==> src/rtl/bounce_pkg.sv <==
// ---------------------------------------------------------------------------
// bounce_pkg
//   Shared definitions for the LED sequence counter.
//   mode_t : 2-bit run-mode encoding carried on the counter's mode input.
// ---------------------------------------------------------------------------
package bounce_pkg;

  typedef enum logic [1:0] {
    MODE_UP_WRAP   = 2'b00,
    MODE_DOWN_WRAP = 2'b01,
    MODE_BOUNCE    = 2'b10,
    MODE_HOLD      = 2'b11
  } mode_t;

endpackage

==> src/rtl/tick_gen.sv <==
// ---------------------------------------------------------------------------
// tick_gen
//   Prescaler producing a single-cycle clock-enable every DIV_MAX+1 enabled
//   clk cycles. No derived clock is generated.
//   Ports:
//     clk     in  system clock
//     rst_btn in  asynchronous reset, active-low
//     en      in  1 = prescaler advances, 0 = prescaler holds its value
//     clear   in  synchronous restart of the prescaler to 0
//     tick    out 1 on the edge where the prescaler sits at DIV_MAX with en=1
// ---------------------------------------------------------------------------
module tick_gen #(
  parameter int DIV_WIDTH = 24,
  parameter int DIV_MAX   = 1499999
) (
  input  logic clk,
  input  logic rst_btn,
  input  logic en,
  input  logic clear,
  output logic tick
);

  localparam logic [DIV_WIDTH-1:0] L_DIV_MAX = DIV_WIDTH'(DIV_MAX);
  localparam logic [DIV_WIDTH-1:0] L_ONE     = DIV_WIDTH'(1);

  logic [DIV_WIDTH-1:0] r_presc;
  logic                 w_at_max;

  assign w_at_max = (r_presc == L_DIV_MAX);
  assign tick     = en && w_at_max;

  // Holding on en=0 keeps a partial period, so resuming finishes it.
  always_ff @(posedge clk or negedge rst_btn) begin
    if (!rst_btn) begin
      r_presc <= '0;
    end else if (clear) begin
      r_presc <= '0;
    end else if (en) begin
      r_presc <= w_at_max ? '0 : r_presc + L_ONE;
    end
  end

endmodule

==> src/rtl/bounce_counter.sv <==
// ---------------------------------------------------------------------------
// bounce_counter
//   LED sequence counter with bounds LO..HI and four run modes (wrap up,
//   wrap down, bounce, hold), advanced by an internal prescaler tick.
//   Ports:
//     clk     in  system clock
//     rst_btn in  asynchronous reset, active-low
//     en      in  1 = prescaler runs, 0 = prescaler and count frozen
//     clear   in  synchronous restart to the reset state
//     mode    in  run mode (see bounce_pkg::mode_t), sampled on tick edges
//     count   out current count, registered, drives the LEDs
//     dir     out 1 = counting up, 0 = counting down
//     step    out 1-cycle pulse: count was updated on the previous edge
//     endpt   out 1-cycle pulse with step when that update wrapped/turned
// ---------------------------------------------------------------------------
module bounce_counter
  import bounce_pkg::*;
#(
  parameter int WIDTH     = 4,
  parameter int LO        = 0,
  parameter int HI        = 2**WIDTH-1,
  parameter int DIV_WIDTH = 24,
  parameter int DIV_MAX   = 1499999
) (
  input  logic             clk,
  input  logic             rst_btn,
  input  logic             en,
  input  logic             clear,
  input  logic [1:0]       mode,
  output logic [WIDTH-1:0] count,
  output logic             dir,
  output logic             step,
  output logic             endpt
);

  localparam logic [WIDTH-1:0] L_LO  = WIDTH'(LO);
  localparam logic [WIDTH-1:0] L_HI  = WIDTH'(HI);
  localparam logic [WIDTH-1:0] L_ONE = WIDTH'(1);

  logic [WIDTH-1:0] r_count;
  logic             r_dir;
  logic             r_step;
  logic             r_endpt;

  logic             w_tick;
  mode_t            w_mode;
  logic [WIDTH-1:0] w_count_next;
  logic             w_dir_next;
  logic             w_endpt_next;

  tick_gen #(
    .DIV_WIDTH(DIV_WIDTH),
    .DIV_MAX  (DIV_MAX)
  ) u_tick_gen (
    .clk    (clk),
    .rst_btn(rst_btn),
    .en     (en),
    .clear  (clear),
    .tick   (w_tick)
  );

  assign w_mode = mode_t'(mode);

  // Next count/dir for a tick edge. Every branch stays inside [LO,HI], so
  // no overflow path exists in WIDTH-bit arithmetic.
  always_comb begin
    w_count_next = r_count;
    w_dir_next   = r_dir;
    w_endpt_next = 1'b0;
    case (w_mode)
      MODE_UP_WRAP: begin
        w_dir_next = 1'b1;
        if (r_count == L_HI) begin
          w_count_next = L_LO;
          w_endpt_next = 1'b1;
        end else begin
          w_count_next = r_count + L_ONE;
        end
      end
      MODE_DOWN_WRAP: begin
        w_dir_next = 1'b0;
        if (r_count == L_LO) begin
          w_count_next = L_HI;
          w_endpt_next = 1'b1;
        end else begin
          w_count_next = r_count - L_ONE;
        end
      end
      MODE_BOUNCE: begin
        if (L_LO == L_HI) begin
          // Degenerate range: every tick is a turnaround at the same value.
          w_endpt_next = 1'b1;
          w_dir_next   = ~r_dir;
        end else if (r_dir) begin
          // Turn on reaching HI so each endpoint is shown once per sweep.
          if (r_count == L_HI) begin
            w_count_next = L_HI - L_ONE;
            w_dir_next   = 1'b0;
            w_endpt_next = 1'b1;
          end else begin
            w_count_next = r_count + L_ONE;
          end
        end else begin
          if (r_count == L_LO) begin
            w_count_next = L_LO + L_ONE;
            w_dir_next   = 1'b1;
            w_endpt_next = 1'b1;
          end else begin
            w_count_next = r_count - L_ONE;
          end
        end
      end
      default: begin
        // MODE_HOLD: count and dir unchanged, no endpoint event.
      end
    endcase
  end

  always_ff @(posedge clk or negedge rst_btn) begin
    if (!rst_btn) begin
      r_count <= L_LO;
      r_dir   <= 1'b1;
      r_step  <= 1'b0;
      r_endpt <= 1'b0;
    end else if (clear) begin
      r_count <= L_LO;
      r_dir   <= 1'b1;
      r_step  <= 1'b0;
      r_endpt <= 1'b0;
    end else if (w_tick) begin
      r_count <= w_count_next;
      r_dir   <= w_dir_next;
      r_step  <= 1'b1;
      r_endpt <= w_endpt_next;
    end else begin
      r_step  <= 1'b0;
      r_endpt <= 1'b0;
    end
  end

  assign count = r_count;
  assign dir   = r_dir;
  assign step  = r_step;
  assign endpt = r_endpt;

endmodule
==> config.mk <==
export PLATFORM = asap7
export DESIGN_NAME = bounce_counter
export DESIGN_NICKNAME = d
export VERILOG_FILES = /design/src/rtl/bounce_pkg.sv /design/src/rtl/tick_gen.sv /design/src/rtl/bounce_counter.sv
export SDC_FILE = /design/constraint.sdc
export NUM_CORES = 1
export LEC_CHECK = 0
export BUFFER_PORTS_ARGS = -buffer_cell BUFx2_ASAP7_75t_R
export CORE_ASPECT_RATIO = 1.5
export CORE_MARGIN = 1.5
export CORE_UTILIZATION = 50
export CORNER = WC
export DETAILED_ROUTE_END_ITERATION = 6
export GPL_TIMING_DRIVEN = 1
export PLACE_DENSITY = 0.72
export SLEW_MARGIN = 20
export SYNTH_ARGS = -nofsm -noshare
export SYNTH_HDL_FRONTEND = slang
export SYNTH_SLANG_ARGS = --single-unit
==> constraint.sdc <==
# times in ps, capacitances in fF
create_clock -name clk -period 510 [get_ports clk]
set_input_delay 0 -clock clk [delete_from_list [all_inputs] [get_ports clk]]
set_output_delay 0 -clock clk [all_outputs]
set_load 1 [all_outputs]
==> Word-level counts from Yosys, hierarchy flattened <==
Cells that the tools add are included.
{ "totals": {"register_bits": 31, "inputBits": 6, "out_inout_bits": 7, "word_cells": 43} }
{ "op_classes": {"addsub": 3, "n_eq_ne": 4, "mux": 24, "reduce_logical": 7} }
{ "ops": {"columns": ["operator", "count"], "rows": [
  ["2-to-1 mux 24 bit", 3],
  ["2-to-1 mux 4 bit", 7],
  ["adder 24 x 1 -> 24 bit, second input constant", 1],
  ["equality test 24 x 21 -> 1 bit, second input constant", 1],
  ["one-hot mux 4 bit (3 select lines)", 1],
  ["2-to-1 mux 1 bit", 11],
  ["one-hot mux 1 bit (3 select lines)", 2],
  ["adder 4 x 1 -> 4 bit, second input constant", 1],
  ["equality test 4 bit, second input constant", 1],
  ["zero test 4 bit", 1],
  ["nonzero test 2 bit", 2],
  ["nonzero test 4 bit", 1],
  ["subtractor 4 x 1 -> 4 bit, second input constant", 1],
  ["equality test 2 x 1 -> 1 bit, second input constant", 1],
  ["equality test 2 bit, second input constant", 1],
  ["zero test 2 bit", 1],
  ["AND reduction 2 bit", 1],
  ["logical AND 1 bit", 1]
]} }

==> Logic depth before layout (Yosys ltp) <==
{ "logic_depth": {"ltp_word": 6, "depth_mapped": 8, "mapped_depth_nobuf": 5} }

==> Cells and area by module <==
Synthesis repeated with hierarchy kept, for this count alone.
{ "unflattened": {"cells_unflattened": 225, "area_unflattened_um2": 30.953} }
{ "by_module_without_submodules": {"columns": ["mod", "n_inst", "cells_each", "area_per_inst_um2", "seq_area_each_um2"], "rows": [
  ["tick_gen", 1, 143, 20.981, 9.098],
  ["bounce_counter", 1, 82, 9.973, 2.654]
]} }

==> Worst setup path before layout <==
Ideal clock, no wire load.
{ "synth_timing": {"kind": "register to register", "from": "reg u_tick_gen.r_presc[5]", "to": "reg u_tick_gen.r_presc[21]", "setup_time_ps": 37.4, "arrival_ps": 463.5, "required_ps": 472.6, "path_slack_ps": 9.1, "stages_incl_launch_ff": 7, "n_path_buf": 1, "synth_period_minus_slack_ps": 500.9, "path_cell_list": "DFFASRHQNx1 -> OR5x2 -> OR4x1 -> BUFx3 -> OR5x1 -> OR3x1 -> AOI21x1"} }
{ "synth_between": {"elab_chain_cells": 4, "word_cells_on_any_way": 5, "cone_classes": "add/sub (1); eq/ne (1); mux (3)"} }
{ "synth_rtl": {"columns": ["element", "line_no", "source"], "rows": [
  ["start: declaration", "tick_gen.sv:26", "logic [DIV_WIDTH-1:0] r_presc;"],
  ["start signal: assignment", "tick_gen.sv:39", "r_presc <= w_at_max ? '0 : r_presc + L_ONE;"],
  ["adder 24 x 1 -> 24 bit / equality test 24 x 21 -> 1 bit (equally long branches)", "tick_gen.sv:39, tick_gen.sv:29", null],
  ["2-to-1 mux 24 bit (*)", "tick_gen.sv:39", null],
  ["2-to-1 mux 24 bit (*)", "tick_gen.sv:38", "end else if (en) begin"],
  ["2-to-1 mux 24 bit (*)", "tick_gen.sv:36", "end else if (clear) begin"]
]} }
Every way passes the cells marked *; elsewhere a longest branch is shown, timed or not. The select of a mux whose other input is x is not followed.
A chain may end at the register's enable or synchronous reset.

==> Final worst setup path <==
{ "layout_timing": {"from": "reg u_tick_gen.r_presc[3]", "to": "reg u_tick_gen.r_presc[20]"} }
The elaborated chain is that of the path after synthesis.

==> run_summary.xml <==
<?xml version="1.0" encoding="UTF-8"?>
<metrics>
  <group name="layout">
    <metric name="final_layout_size_suffix_gt1_share" unit="%">34.97</metric>
    <metric name="utilization" unit="%">61.33</metric>
    <metric name="finalInstanceArea" unit="um^2">36.93</metric>
    <metric name="antenna_cells" unit="">0</metric>
    <metric name="finish.net_count" unit="">291</metric>
    <metric name="area_growth" unit="%">18.86</metric>
  </group>
  <group name="placed_design">
    <metric name="dp.final_hpwl" unit="um">474.8</metric>
    <metric name="io_buffer_count" unit="">12</metric>
    <metric name="gp_routability_congestion" unit="">0.5299</metric>
    <metric name="postPlaceCellArea" unit="um^2">35.55</metric>
  </group>
  <group name="clock_network">
    <metric name="library_cell_used_as_clock_root_buffer" unit="">BUFx2_ASAP7_75t_R</metric>
    <metric name="worst_skew_pair.late_latency" unit="ps">76</metric>
    <metric name="clock_sink_count" unit="">31</metric>
    <metric name="cts_resized" unit="">0</metric>
    <metric name="max_buffers_root_to_sink" unit="">2</metric>
    <metric name="cts_tree" unit="">done</metric>
    <metric name="number_of_h_tree_levels" unit="">2</metric>
    <metric name="path_clk_slew" unit="ps">46</metric>
    <metric name="cts-buffers-inserted" unit="">5</metric>
  </group>
  <group name="worst_setup_path">
    <metric name="critical_path_required" unit="ps">582</metric>
    <metric name="worstRegToRegCells" unit="">7</metric>
    <metric name="endpoint_type_of_the_worst_setup_path" unit="">register</metric>
    <metric name="r2r_slack" unit="ps">15</metric>
    <metric name="crit_arrival" unit="ps">568</metric>
    <metric name="crit-reg2reg-launch" unit="">u_tick_gen.r_presc[3]</metric>
    <metric name="worst_setup_path_start_kind" unit="">register</metric>
    <metric name="crit_start" unit="">u_tick_gen.r_presc[3]</metric>
    <metric name="path_class" unit="">register to register</metric>
    <metric name="critical_path.max_fanout" unit="">5</metric>
    <metric name="critical_path_destination" unit="">u_tick_gen.r_presc[20]</metric>
    <metric name="r2r-end" unit="">u_tick_gen.r_presc[20]</metric>
  </group>
  <group name="floorplanning">
    <metric name="core_region_area" unit="um^2">60.22</metric>
    <metric name="top_level_ports" unit="">13</metric>
    <metric name="die-area" unit="um^2">119.4</metric>
    <metric name="starting_utilization_of_the_core_area" unit="%">51.60</metric>
    <metric name="core.rowCount" unit="">35</metric>
    <metric name="die_height" unit="um">12.65</metric>
    <metric name="die_x" unit="um">9.436</metric>
  </group>
  <group name="global_routing">
    <metric name="vias_in_the_first_global_route" unit="">2198</metric>
    <metric name="grt.overflow.total" unit="">0</metric>
    <metric name="globalRouteTotalUtil" unit="%">6.609</metric>
    <metric name="global_route_wire_length_before_repair" unit="um">1030</metric>
    <metric name="grt_max_degree" unit="">20</metric>
  </group>
  <group name="yosys">
    <metric name="synth_seq_area_share" unit="%">37.82</metric>
    <metric name="post_synth_instance_area" unit="um^2">31.07</metric>
    <metric name="top_cells_by_area_in_the_synthesized_netlist" unit="">DFFASRHQNx1_ASAP7_75t_R 38%, OR3x1_ASAP7_75t_R 5.1%, AND2x2_ASAP7_75t_R 4.2%</metric>
    <metric name="synth-warning-count" unit="">1</metric>
    <metric name="synthCells" unit="">222</metric>
    <metric name="post-synth-top-area-cell" unit="">DFFASRHQNx1_ASAP7_75t_R</metric>
    <metric name="syn_avg_cell_area" unit="um^2">0.1400</metric>
    <metric name="postSynthRegisterBits" unit="">31</metric>
    <metric name="netlist-cell-type-count" unit="">38</metric>
    <metric name="yosysTopAreaCellShare" unit="%">37.82</metric>
  </group>
  <group name="pwr">
    <metric name="pwr_dens" unit="nW/um^2">2292</metric>
    <metric name="ir_drop" unit="mV">0.7560</metric>
    <metric name="power_switching" unit="mW">0.02813</metric>
    <metric name="combPwrFrac" unit="%">16.2</metric>
    <metric name="sequentialPowerShare" unit="%">38.7</metric>
    <metric name="p_sw_share" unit="%">33.24</metric>
    <metric name="share_clk_of_total_power" unit="%">45.1</metric>
    <metric name="power_report.internal_total" unit="mW">0.05611</metric>
    <metric name="leakagePower" unit="nW">388.7</metric>
    <metric name="post-layout-total-power" unit="mW">0.08464</metric>
  </group>
  <group name="timing">
    <metric name="setup_tns" unit="ps">0</metric>
    <metric name="rsz0062_at_grt" unit="">no</metric>
    <metric name="finClkSkew" unit="ps">7.113</metric>
    <metric name="worstMarginPinSlew" unit="ps">168.1</metric>
    <metric name="layout_worst_path_cycle_share" unit="%">97.10</metric>
    <metric name="relSlewSlack" unit="%">47.46</metric>
    <metric name="hold_violations" unit="">0</metric>
    <metric name="maxClockFrequency" unit="MHz">2019</metric>
    <metric name="maxSlewViolCount" unit="">0</metric>
    <metric name="setup_violations" unit="">0</metric>
    <metric name="post-route-min-period" unit="ps">495.2</metric>
  </group>
  <group name="job">
    <metric name="max_cap_violations" unit="">0</metric>
  </group>
  <group name="detailed_routing">
    <metric name="drc" unit="">0</metric>
    <metric name="post_drt_wl_per_cell" unit="um">1.716</metric>
    <metric name="wl_m4" unit="um">37</metric>
    <metric name="totalWireLength" unit="um">611</metric>
    <metric name="via_count" unit="">2293</metric>
    <metric name="remaining_antenna_violation_count" unit="">0</metric>
    <metric name="detail_route.vias_per_cell" unit="">6.441</metric>
    <metric name="wl_m3" unit="um">352</metric>
    <metric name="initialDrtViolationCount" unit="">55</metric>
    <metric name="firstDrtPassIters" unit="">4</metric>
    <metric name="route.layer.m2.wl" unit="um">211</metric>
  </group>
  <group name="worst_hold_path">
    <metric name="min-delay-path-class" unit="">input port to register</metric>
  </group>
  <group name="run_status">
    <metric name="run_status" unit="">finished clean</metric>
  </group>
</metrics>
timing repair:
action                    CTS  global route
setup buffers               0             0
hold buffers                8             0
hold endpoints to repair   28             0
power by group through the flow:
stage | registers (mW) | clock network, mW | logic, mW
2_1_floorplan | 0.0335 | 0 | 0.00994
3_3_place_gp | 0.0338 | 0 | 0.0128
3_5_place_dp | 0.0338 | 0 | 0.0130
4_1_cts | 0.0327 | 0.0391 | 0.0137
5_1_grt | 0.0328 | 0.0408 | 0.0146
6_report | 0.0328 | 0.0382 | 0.0137
cells in the mapped netlist:
cell type	instances
AO32x1_ASAP7_75t_R	3
AND4x1_ASAP7_75t_R	3
NOR2x1_ASAP7_75t_R	8
OR3x1_ASAP7_75t_R	18
AOI22x1_ASAP7_75t_R	1
BUFx6f_ASAP7_75t_R	2
AO21x1_ASAP7_75t_R	5
NOR3x1_ASAP7_75t_R	3
OR2x2_ASAP7_75t_R	5
AND2x2_ASAP7_75t_R	15
AO31x2_ASAP7_75t_R	1
XNOR2x2_ASAP7_75t_R	6
OR2x4_ASAP7_75t_R	1
OR5x2_ASAP7_75t_R	2
AOI21x1_ASAP7_75t_R	3
OR4x1_ASAP7_75t_R	12
XNOR2x1_ASAP7_75t_R	1
AOI211x1_ASAP7_75t_R	2
NAND3x1_ASAP7_75t_R	2
INVx1_ASAP7_75t_R	21
BUFx3_ASAP7_75t_R	3
XOR2x2_ASAP7_75t_R	6
OR4x2_ASAP7_75t_R	1
OA31x2_ASAP7_75t_R	2
OA22x2_ASAP7_75t_R	2
AND4x2_ASAP7_75t_R	1
OR5x1_ASAP7_75t_R	7
NAND2x1_ASAP7_75t_R	11
AND2x4_ASAP7_75t_R	2
OA21x2_ASAP7_75t_R	6
AO221x1_ASAP7_75t_R	2
DFFASRHQNx1_ASAP7_75t_R	31
BUFx2_ASAP7_75t_R	7
OA211x2_ASAP7_75t_R	2
AND3x1_ASAP7_75t_R	15
AO22x2_ASAP7_75t_R	2
OAI21x1_ASAP7_75t_R	7
TIEHIx1_ASAP7_75t_R	1
registers in the layout, summed over array words and instances (netlist names):
name                flops
count                   4
u_tick_gen.r_presc     24
endpt                   1
step                    1
dir                     1
per-stage QoR:
step	hold WS [ps]	cells	setup WS [ps]
finish	2.459	356	14.77
global route	3.121	356	6.192
CTS	1.826	356	20.56
detailed placement	27.32	340	25.00
global placement	25.97	340	29.61
floorplan	-42.84	252	9.098
placed cells by master, fill, tap and decap left out, types with 2 or more instances in the layout:
cell type                 n
NOR2x1_ASAP7_75t_R        8
AND2x2_ASAP7_75t_R       15
OR2x2_ASAP7_75t_R         5
NAND3x1_ASAP7_75t_R       2
OA21x2_ASAP7_75t_R        6
AND4x1_ASAP7_75t_R        3
OA31x2_ASAP7_75t_R        2
AND3x1_ASAP7_75t_R       15
OAI21x1_ASAP7_75t_R       7
AO22x2_ASAP7_75t_R        2
AO221x1_ASAP7_75t_R       2
OR4x1_ASAP7_75t_R        12
OA22x2_ASAP7_75t_R        2
AOI21x1_ASAP7_75t_R       3
BUFx8_ASAP7_75t_R         2
DFFASRHQNx1_ASAP7_75t_R  31
XNOR2x2_ASAP7_75t_R       6
BUFx2_ASAP7_75t_R        43
NOR3x1_ASAP7_75t_R        3
OR5x2_ASAP7_75t_R         2
AO32x1_ASAP7_75t_R        3
XOR2x2_ASAP7_75t_R        6
INVx1_ASAP7_75t_R        21
OR5x1_ASAP7_75t_R         7
TIEHIx1_ASAP7_75t_R      31
AND2x4_ASAP7_75t_R        2
OR3x1_ASAP7_75t_R        18
NAND2x1_ASAP7_75t_R      11
OA211x2_ASAP7_75t_R       2
AO21x1_ASAP7_75t_R        5
AOI211x1_ASAP7_75t_R      2
critical path, cell delays in order (launching register included):
cell and delay, ps:
DFFASRHQNx1_ASAP7_75t_R 98, BUFx2_ASAP7_75t_R 43, OR5x2_ASAP7_75t_R 88, OR4x1_ASAP7_75t_R 73
BUFx2_ASAP7_75t_R 49, OR4x1_ASAP7_75t_R 68, AND4x2_ASAP7_75t_R 34, OA22x2_ASAP7_75t_R 38
layout make-up:
type / count / area (um^2)
well taps: 70 / 2.041
clock inverters: 1 / 0.08748
fillers: 348 / 23.28
flip-flops and latches: 31 / 11.75
multi-input cells: 157 / 17.29
clock buffers: 7 / 0.7144
tie cells: 31 / 1.356
inverters: 21 / 0.9185
repair buffers: 38 / 2.770
kinds of logic (layout without fill, tap and decap cells):
family | Yosys count | in the layout | share of synthesized area [%]
AO/OA/AOI/OAI | 38 | 38 | 15.58
flip-flops | 31 | 31 | 37.82
buffers and inverters | 33 | 67 | 6.382
other | 1 | 31 | 0.1408
AND/OR/NAND/NOR | 106 | 106 | 33.32
XOR/XNOR | 13 | 13 | 6.757
metal layers:
layer  part of all wire [%]  track usage [%]  vias to the layer above
M5                      1.6            1.570                        0
M3                       58            15.31                       93
M1                        -                -                      884
M4                      6.1            1.615                       12
M7                        0                0                        -
M2                       35            13.13                     1304
M6                        0                0                        0
worst min path at each step:
| stage | from | to | slack, ps | depth (start not counted) |
|---|---|---|---|---|
| 2_1_floorplan | rst_btn | dir | -43 | 0 |
| 3_3_place_gp | clear | u_tick_gen.r_presc[4] | 26 | 2 |
| 3_5_place_dp | clear | u_tick_gen.r_presc[4] | 27 | 2 |
| 4_1_cts | mode[0] | dir | 2 | 4 |
| 5_1_grt | en | endpt | 3 | 4 |
| 6_report | mode[0] | dir | 2 | 4 |
(Power assumes the default switching activity.)
